<file path="config.mk">
export PLATFORM = ihp-sg13g2
export DESIGN_NAME = serial_frame_rx
export DESIGN_NICKNAME = d
export VERILOG_FILES = /design/src/rtl/serial_frame_rx.sv
export SDC_FILE = /design/constraint.sdc
export NUM_CORES = 1
export LEC_CHECK = 0
export BUFFER_PORTS_ARGS = -buffer_cell sg13g2_buf_4
export CAP_MARGIN = 20
export CORE_MARGIN = 22
export CORE_UTILIZATION = 56
export DETAILED_ROUTE_END_ITERATION = 7
export PLACE_DENSITY = 0.81
export SLEW_MARGIN = 20
export SYNTH_ARGS = -nofsm -noshare
export SYNTH_HDL_FRONTEND = slang
export SYNTH_SLANG_ARGS = --single-unit
export TNS_END_PERCENT = 100
</file>
<file path="constraint.sdc">
create_clock -name Clk -period 1.2 [get_ports Clk]
set_input_delay 0.18 -clock Clk [delete_from_list [all_inputs] [get_ports Clk]]
set_output_delay 0.18 -clock Clk [all_outputs]
set_load 0.01 [all_outputs]
</file>
<file path="src/rtl/serial_frame_rx.sv">
// Start-bit framed serial receiver: LSB-first deserialiser with optional even
// parity, single-cycle result strobes and a wrapping good-frame counter.
//
// state     | meaning
// ----------+-----------------------------------------------------------
// ST_IDLE   | line idle, waiting for a 0 start bit
// ST_DATA   | shifting in DATA_BITS data bits, LSB first
// ST_PARITY | sampling the even-parity bit (PARITY_EN=1 only)
// ST_STOP   | sampling the stop bit, issuing Valid / ParErr / FrameErr
// ST_BRK    | line held low after a framing error, waiting for a 1
module serial_frame_rx #(
    parameter int DATA_BITS = 8,
    parameter int PARITY_EN = 0
) (
    input  logic                 Clk,
    input  logic                 Rst_n,
    input  logic                 Din,
    output logic [DATA_BITS-1:0] Dout,
    output logic                 Valid,
    output logic                 FrameErr,
    output logic                 ParErr,
    output logic                 Busy,
    output logic [7:0]           FrameCnt
);

    typedef enum logic [2:0] {
        ST_IDLE,
        ST_DATA,
        ST_PARITY,
        ST_STOP,
        ST_BRK
    } state_t;

    localparam logic [2:0] LAST_BIT = 3'(DATA_BITS - 1);

    state_t               state;
    logic [2:0]           bit_cnt;
    logic [DATA_BITS-1:0] shreg;
    logic                 par_bad;

    always_ff @(posedge Clk) begin
        if (!Rst_n) begin
            state    <= ST_IDLE;
            bit_cnt  <= '0;
            shreg    <= '0;
            par_bad  <= 1'b0;
            Dout     <= '0;
            Valid    <= 1'b0;
            FrameErr <= 1'b0;
            ParErr   <= 1'b0;
            Busy     <= 1'b0;
            FrameCnt <= '0;
        end else begin
            Valid    <= 1'b0;
            FrameErr <= 1'b0;
            ParErr   <= 1'b0;
            case (state)
                ST_IDLE: begin
                    if (!Din) begin
                        state   <= ST_DATA;
                        bit_cnt <= LAST_BIT;
                        par_bad <= 1'b0;
                        Busy    <= 1'b1;
                    end
                end
                ST_DATA: begin
                    // Right shift: the first bit received ends up in bit 0.
                    shreg <= {Din, shreg[DATA_BITS-1:1]};
                    if (bit_cnt == 3'd0) begin
                        state <= (PARITY_EN != 0) ? ST_PARITY : ST_STOP;
                    end else begin
                        bit_cnt <= bit_cnt - 3'd1;
                    end
                end
                ST_PARITY: begin
                    par_bad <= (^shreg) ^ Din;
                    state   <= ST_STOP;
                end
                ST_STOP: begin
                    if (Din) begin
                        state <= ST_IDLE;
                        Busy  <= 1'b0;
                        if ((PARITY_EN != 0) && par_bad) begin
                            ParErr <= 1'b1;
                        end else begin
                            Dout     <= shreg;
                            Valid    <= 1'b1;
                            FrameCnt <= FrameCnt + 8'd1;
                        end
                    end else begin
                        // A framing error overrides any parity result.
                        FrameErr <= 1'b1;
                        state    <= ST_BRK;
                    end
                end
                ST_BRK: begin
                    if (Din) begin
                        state <= ST_IDLE;
                        Busy  <= 1'b0;
                    end
                end
                default: begin
                    state <= ST_IDLE;
                    Busy  <= 1'b0;
                end
            endcase
        end
    end

endmodule
</file>
==> results.py, run 1 <==
metrics = {
    "status": {
        "status": "finished clean",
    },
    "finish": {
        "fin_nets": 233,
        "areaGrowthSynthToFinish_pct": 26.5,
        "drive_above_1_share_pct": 14.0,
        "final_area_sq_um": 3490,
        "final_cell_mix": "dfrbpq_1, tiehi, buf_4",
        "post-route-util_pct": 73.3,
        "antenna_cells": 0,
    },
    "yosys": {
        "syn_area_sq_um": 2760,
        "synth-seq-cells": 33,
        "ys_seq_area_share_pct": 58.5,
        "syn_avg_cell_area_sq_um": 17.2,
        "ys.flop_type": "dfrbpq_1",
        "yosysUniqueCellTypes": 26,
        "yosysWarnings": 1,
        "syn_inst": 161,
    },
    "power": {
        "p_leak_nw": 96.4,
        "power_per_cell_area_nw_per_um2": 646,
        "ir_worst_vdd_v": 0.00393,
    },
    "detailed_routing": {
        "wl_per_cell_um": 19.8,
        "route.metal4.wl_um": 215,
        "wl_metal3_mm": 1.82,
        "vias": 1263,
        "drc": 0,
        "wirelength_metal2_mm": 2.62,
        "viasPerCell": 5.37,
        "first_pass_iters": 4,
        "drt_iter0_drc": 89,
        "wirelength_mm": 4.65,
        "antenna_left": 0,
    },
    "critical_path": {
        "critPathLaunchType": "register",
        "worstSetupEndpointType": "register",
        "critical_path.max_fanout": 8,
        "ff2ff_setup_slack_ns": 0.1,
        "required_ns": 1.29,
        "path_class": "reg2reg",
        "crit_arrival_ns": 1.20,
    },
    "floorplanning": {
        "nWellTaps": 0,
        "fp.dieH_um": 114,
        "dieWidth_um": 114,
        "die_area_sq_um": 13000,
        "boundaryPins": 23,
        "initial_utilization_pct": 57.9,
        "placementRows": 18,
        "core_region_area_sq_um": 4770,
    },
    "grt": {
        "grt_start_max_net_pins": 9,
        "track_usage_pct": 5.56,
        "gr-total-overflow": 0,
        "grt_pass1_vias": 1276,
        "grt_pass1_wl_mm": 7.75,
        "antenna_found_initial": 0,
    },
    "timing": {
        "fmax_mhz": 907,
        "slew_headroom_pct": 89.0,
        "grt_setup_unrepaired": "false",
        "fin_worst_skew_ns": 0.00698,
        "worst_slew_pin_slew_ns": 0.276,
        "setup_ws_ns": 0.0975,
        "whs_ns": 0.127,
        "min_period_ns": 1.10,
        "post-route-period-util_pct": 91.9,
        "drv_slew": 0,
        "fin_tns_setup_ns": 0,
        "drv_fanout": 0,
        "setup_viol": 0,
        "hold_viol_final": 0,
    },
    "cts": {
        "htree_levels": 3,
        "cts_resized": 0,
        "cts_sinks": 33,
        "clock_latency_ns": 0.22,
        "clk_pin_slew_ns": 0.04,
        "postCtsSetupBuffers": 0,
        "hold_buffers": 0,
        "cts_tree": "done",
        "cts-buffers-inserted": 9,
        "root_buffer": "buf_4",
        "clockBufferDepth": 2,
    },
    "placed_design": {
        "post-dp-hpwl_mm": 3.59,
        "place_worst_setup_slack_ns": 0.142,
        "numPortBuffers": 21,
        "place_area_sq_um": 3330,
        "place_congestion": 0.464,
    },
    "worst_hold_path": {
        "hold_path.class": "in2reg",
    },
    "flow_run": {
        "cap_violations": 0,
    },
}
path summary, 6_finish.rpt:
check                           startpoint           to  cells past startpoint
worst min register to register    shreg[0]      Dout[0]                      2
worst max register to register    state[0]      Dout[7]                      5
worst min-delay path                 Rst_n  FrameCnt[2]                      2
worst max-delay path              state[0]      Dout[7]                      5
critical path, stage by stage (launching register included):
cell and delay (ns):
dfrbpq_1 0.23, nand2b_1 0.23, buf_1 0.15, buf_1 0.15, o21ai_1 0.14, a21oi_1 0.08
layer usage:
| metal | vias up | share of wire (%) | track usage, % |
|---|---|---|---|
| Metal1 | 684 | - | - |
| Metal5 | - | 0 | 0 |
| Metal4 | 0 | 4.6 | 0.229 |
| Metal2 | 549 | 56 | 15.7 |
| Metal3 | 30 | 39 | 7.44 |
flip-flops by register name (all words and copies together), names as in the netlist:
signal and count:
bit_cnt 3, Dout 8, Busy 1, Valid 1, state 3, FrameErr 1
shreg 8, FrameCnt 8
area by class of cell:
type / count / area [sq um]
Tie cell: 34 / 247
Timing Repair Buffer: 34 / 399
Multi-Input combinational cell: 112 / 1030
Sequential cell: 33 / 1620
Clock buffer: 9 / 131
Clock inverter: 7 / 38.1
Inverter: 6 / 32.7
Fill cell: 227 / 1270
logic make-up (layout without fill, tap and decap cells):
family                    Yosys count  after routing  share of synthesized area (%)
and+or+nand+nor                    70             70                           21.0
AOI/OAI and AO/OA                  34             34                           12.0
DFF                                33             33                           58.5
buffers and inverters              14             56                           3.61
xor gates and xnor gates            7              7                           3.68
other                               2             34                          0.526
muxes                               1              1                          0.657
power by group:
group | internal (mW) | switching, mW | total (mW)
sequential | 1.53 | 0.0240 | 1.55
combinational | 0.0471 | 0.0975 | 0.145
clock | 0.292 | 0.268 | 0.560
per-stage QoR:
step / total power, mW / std cells
5_1_grt: 2.34 / 235
4_1_cts: 2.27 / 235
3_3_place_gp: 1.70 / 219
2_1_floorplan: 1.66 / 193
3_5_place_dp: 1.71 / 219
6_report: 2.26 / 235
cells in the mapped netlist, types with 3 or more instances:
master    number  area (sq um)
nand2b_1       3          27.2
nand4_1        3          32.7
nor2_1        15           109
o21ai_1       11          99.8
dfrbpq_1      33          1620
a221oi_1       3          43.5
and2_1         3          27.2
nand3_1        5          45.4
xnor2_1        6          87.1
nor4_1         6          65.3
nand2_1       27           196
buf_1          6          43.5
a21oi_1       18           163
nor3_1         4          36.3
inv_1          6          32.7
(Power assumes the default switching activity.)
==> inputs of run 2 (changes only) <==
- CORE_MARGIN: 22 -> not set
- CORE_UTILIZATION: 56 -> 60
- PLACE_DENSITY: 0.81 -> 0.86
- clock period: 1.2 -> 1.29 ns (I/O delays scaled with it)
==> run 2 against run 1 <==
Cell count did not move. Worst setup slack improved by 0.039 ns. Register-to-register slack improved by 0.04 ns. Flip-flop and latch count did not move. Cell area fell by 1.4%. Sequential share of layout area rose by 0.66 points. Combinational power fell by 7%. Critical path type unchanged. Largest power group unchanged.
==> results.py, run 2 (same netlist as run 1, synthesis figures left out) <==
metrics = {
    "status": {
        "status": "finished clean",
    },
    "finish": {
        "antenna_cells": 0,
        "fillers": 188,
        "post-route-util_pct": 79.8,
        "final_cell_mix": "dfrbpq_1, tiehi, nand2_1",
        "fin_nets": 233,
        "drive_above_1_share_pct": 14.0,
        "areaGrowthSynthToFinish_pct": 24.8,
        "top_regs": "Dout: 8 flops, FrameCnt: 8 flops, shreg: 8 flops",
    },
    "timing": {
        "hold_viol_final": 0,
        "post-route-period-util_pct": 89.4,
        "fin_tns_setup_ns": 0,
        "whs_ns": 0.135,
        "slew_headroom_pct": 88.3,
        "worst_slew_pin_slew_ns": 0.293,
        "min_period_ns": 1.15,
        "drv_fanout": 0,
        "fmax_mhz": 867,
        "setup_viol": 0,
        "drv_slew": 0,
        "fin_worst_skew_ns": 0.00788,
        "setup_ws_ns": 0.136,
        "grt_setup_unrepaired": "false",
    },
    "power": {
        "p_switching_uw": 355,
        "power_frac_seq_pct": 73.0,
        "comb_power_share_pct": 6.9,
        "sw_frac_of_total_pct": 18.1,
        "p_int_mw": 1.61,
        "total_power_mw": 1.96,
        "power_per_cell_area_nw_per_um2": 570,
        "clkPwrFrac_pct": 20.1,
        "p_leak_nw": 72.8,
        "ir_worst_vdd_v": 0.00671,
    },
    "grt": {
        "grt_pass1_wl_mm": 7.78,
        "grt_pass1_vias": 1229,
        "gr-total-overflow": 0,
        "antenna_found_initial": 0,
        "track_usage_pct": 6.81,
        "grt_start_max_net_pins": 9,
    },
    "critical_path": {
        "r2r_start": "state[2]",
        "cpMaxStageDelayCell": "nand2b_1",
        "crit_arrival_ns": 1.26,
        "ff2ff_setup_slack_ns": 0.14,
        "r2r_end": "shreg[7]",
        "critPathLaunchType": "register",
        "worstSetupEndpointType": "register",
        "path_class": "reg2reg",
        "crit_chain": "nand2b_1 > nor2_1 > buf_1 > nand2_1 > a21oi_1",
        "r2r_cells": 5,
        "required_ns": 1.40,
        "max_stage_delay_ns": 0.24,
        "critical_path.max_fanout": 8,
    },
    "floorplanning": {
        "core_region_area_sq_um": 4320,
        "placementRows": 17,
        "boundaryPins": 23,
        "die_area_sq_um": 10600,
        "initial_utilization_pct": 63.9,
        "fp.dieH_um": 103,
        "dieWidth_um": 103,
        "nWellTaps": 0,
    },
    "worst_hold_path": {
        "holdPathEnd": "FrameCnt[2]",
        "holdPathStages": 2,
        "hp-start": "Rst_n",
        "hold_path.class": "in2reg",
    },
    "detailed_routing": {
        "antenna_left": 0,
        "vias": 1317,
        "drc": 0,
        "first_pass_iters": 4,
        "viasPerCell": 5.60,
        "wl_per_cell_um": 20.3,
        "drt_iter0_drc": 134,
        "wirelength_mm": 4.78,
    },
    "cts": {
        "cts_tree": "done",
        "cts-buffers-inserted": 9,
        "clk_pin_slew_ns": 0.06,
        "cts_sinks": 33,
        "clockBufferDepth": 2,
        "cts_resized": 0,
        "htree_levels": 3,
        "postCtsSetupBuffers": 0,
        "clock_latency_ns": 0.23,
        "root_buffer": "buf_2",
        "hold_buffers": 0,
    },
    "placed_design": {
        "numPortBuffers": 21,
        "post-dp-hpwl_mm": 3.78,
        "place_congestion": 0.454,
        "place_worst_setup_slack_ns": 0.173,
    },
    "flow_run": {
        "cap_violations": 0,
    },
}
run 2: cell count changes in the layout (fill, tap and decap cells not counted):
cell | before | now
buf_2 | 0 | 9
buf_4 | 30 | 21
run 2: worst max-delay path by stage:
| stage | startpoint | endpoint | slack (ns) | cells past startpoint |
|---|---|---|---|---|
| floorplan | state[2] | FrameCnt[3] | 0.36 | 5 |
| global placement | state[2] | shreg[7] | 0.27 | 5 |
| detailed placement | state[0] | shreg[7] | 0.17 | 5 |
| CTS | state[0] | shreg[7] | 0.16 | 5 |
| global route | state[0] | shreg[3] | 0.02 | 5 |
| finish | state[2] | shreg[7] | 0.14 | 5 |
run 2: through the flow:
step / area, sq um / cells
2_1_floorplan: 2990 / 193
3_3_place_gp: 3330 / 219
3_5_place_dp: 3330 / 219
4_1_cts: 3450 / 235
5_1_grt: 3450 / 235
6_report: 3450 / 235
run 2: final cells by class:
cell class / instances / area, sq um / share of cell area, %
timing repair buffer: 34 / 399 / 11.6
multi-input combinational: 112 / 1030 / 29.9
clock inverter: 7 / 38.1 / 1.11
clock buffer: 9 / 81.6 / 2.37
sequential: 33 / 1620 / 46.9
tie: 34 / 247 / 7.16
inverter: 6 / 32.7 / 0.948
run 2: critical path: cells and delay by family, from the launching register on:
family | cells | cell delay, ns
AO/OA/AOI/OAI | 1 | 0.09
AND/OR/NAND/NOR | 3 | 0.52
buffers and inverters | 1 | 0.20
flip-flops | 1 | 0.22
run 2: layer usage:
| layer | vias up | routed length, um | global-route usage (%) |
|---|---|---|---|
| Metal5 | - | 0 | 0 |
| Metal4 | 0 | 293 | 0 |
| Metal3 | 49 | 1940 | 9.14 |
| Metal2 | 587 | 2540 | 19.5 |
| Metal1 | 681 | - | - |
run 2: power by group through the flow:
stage | logic [mW] | clock network (mW) | registers (mW)
floorplan | 0.0960 | 0 | 1.45
global placement | 0.125 | 0 | 1.46
detailed placement | 0.132 | 0 | 1.46
CTS | 0.133 | 0.403 | 1.43
global route | 0.153 | 0.446 | 1.43
finish | 0.135 | 0.395 | 1.44
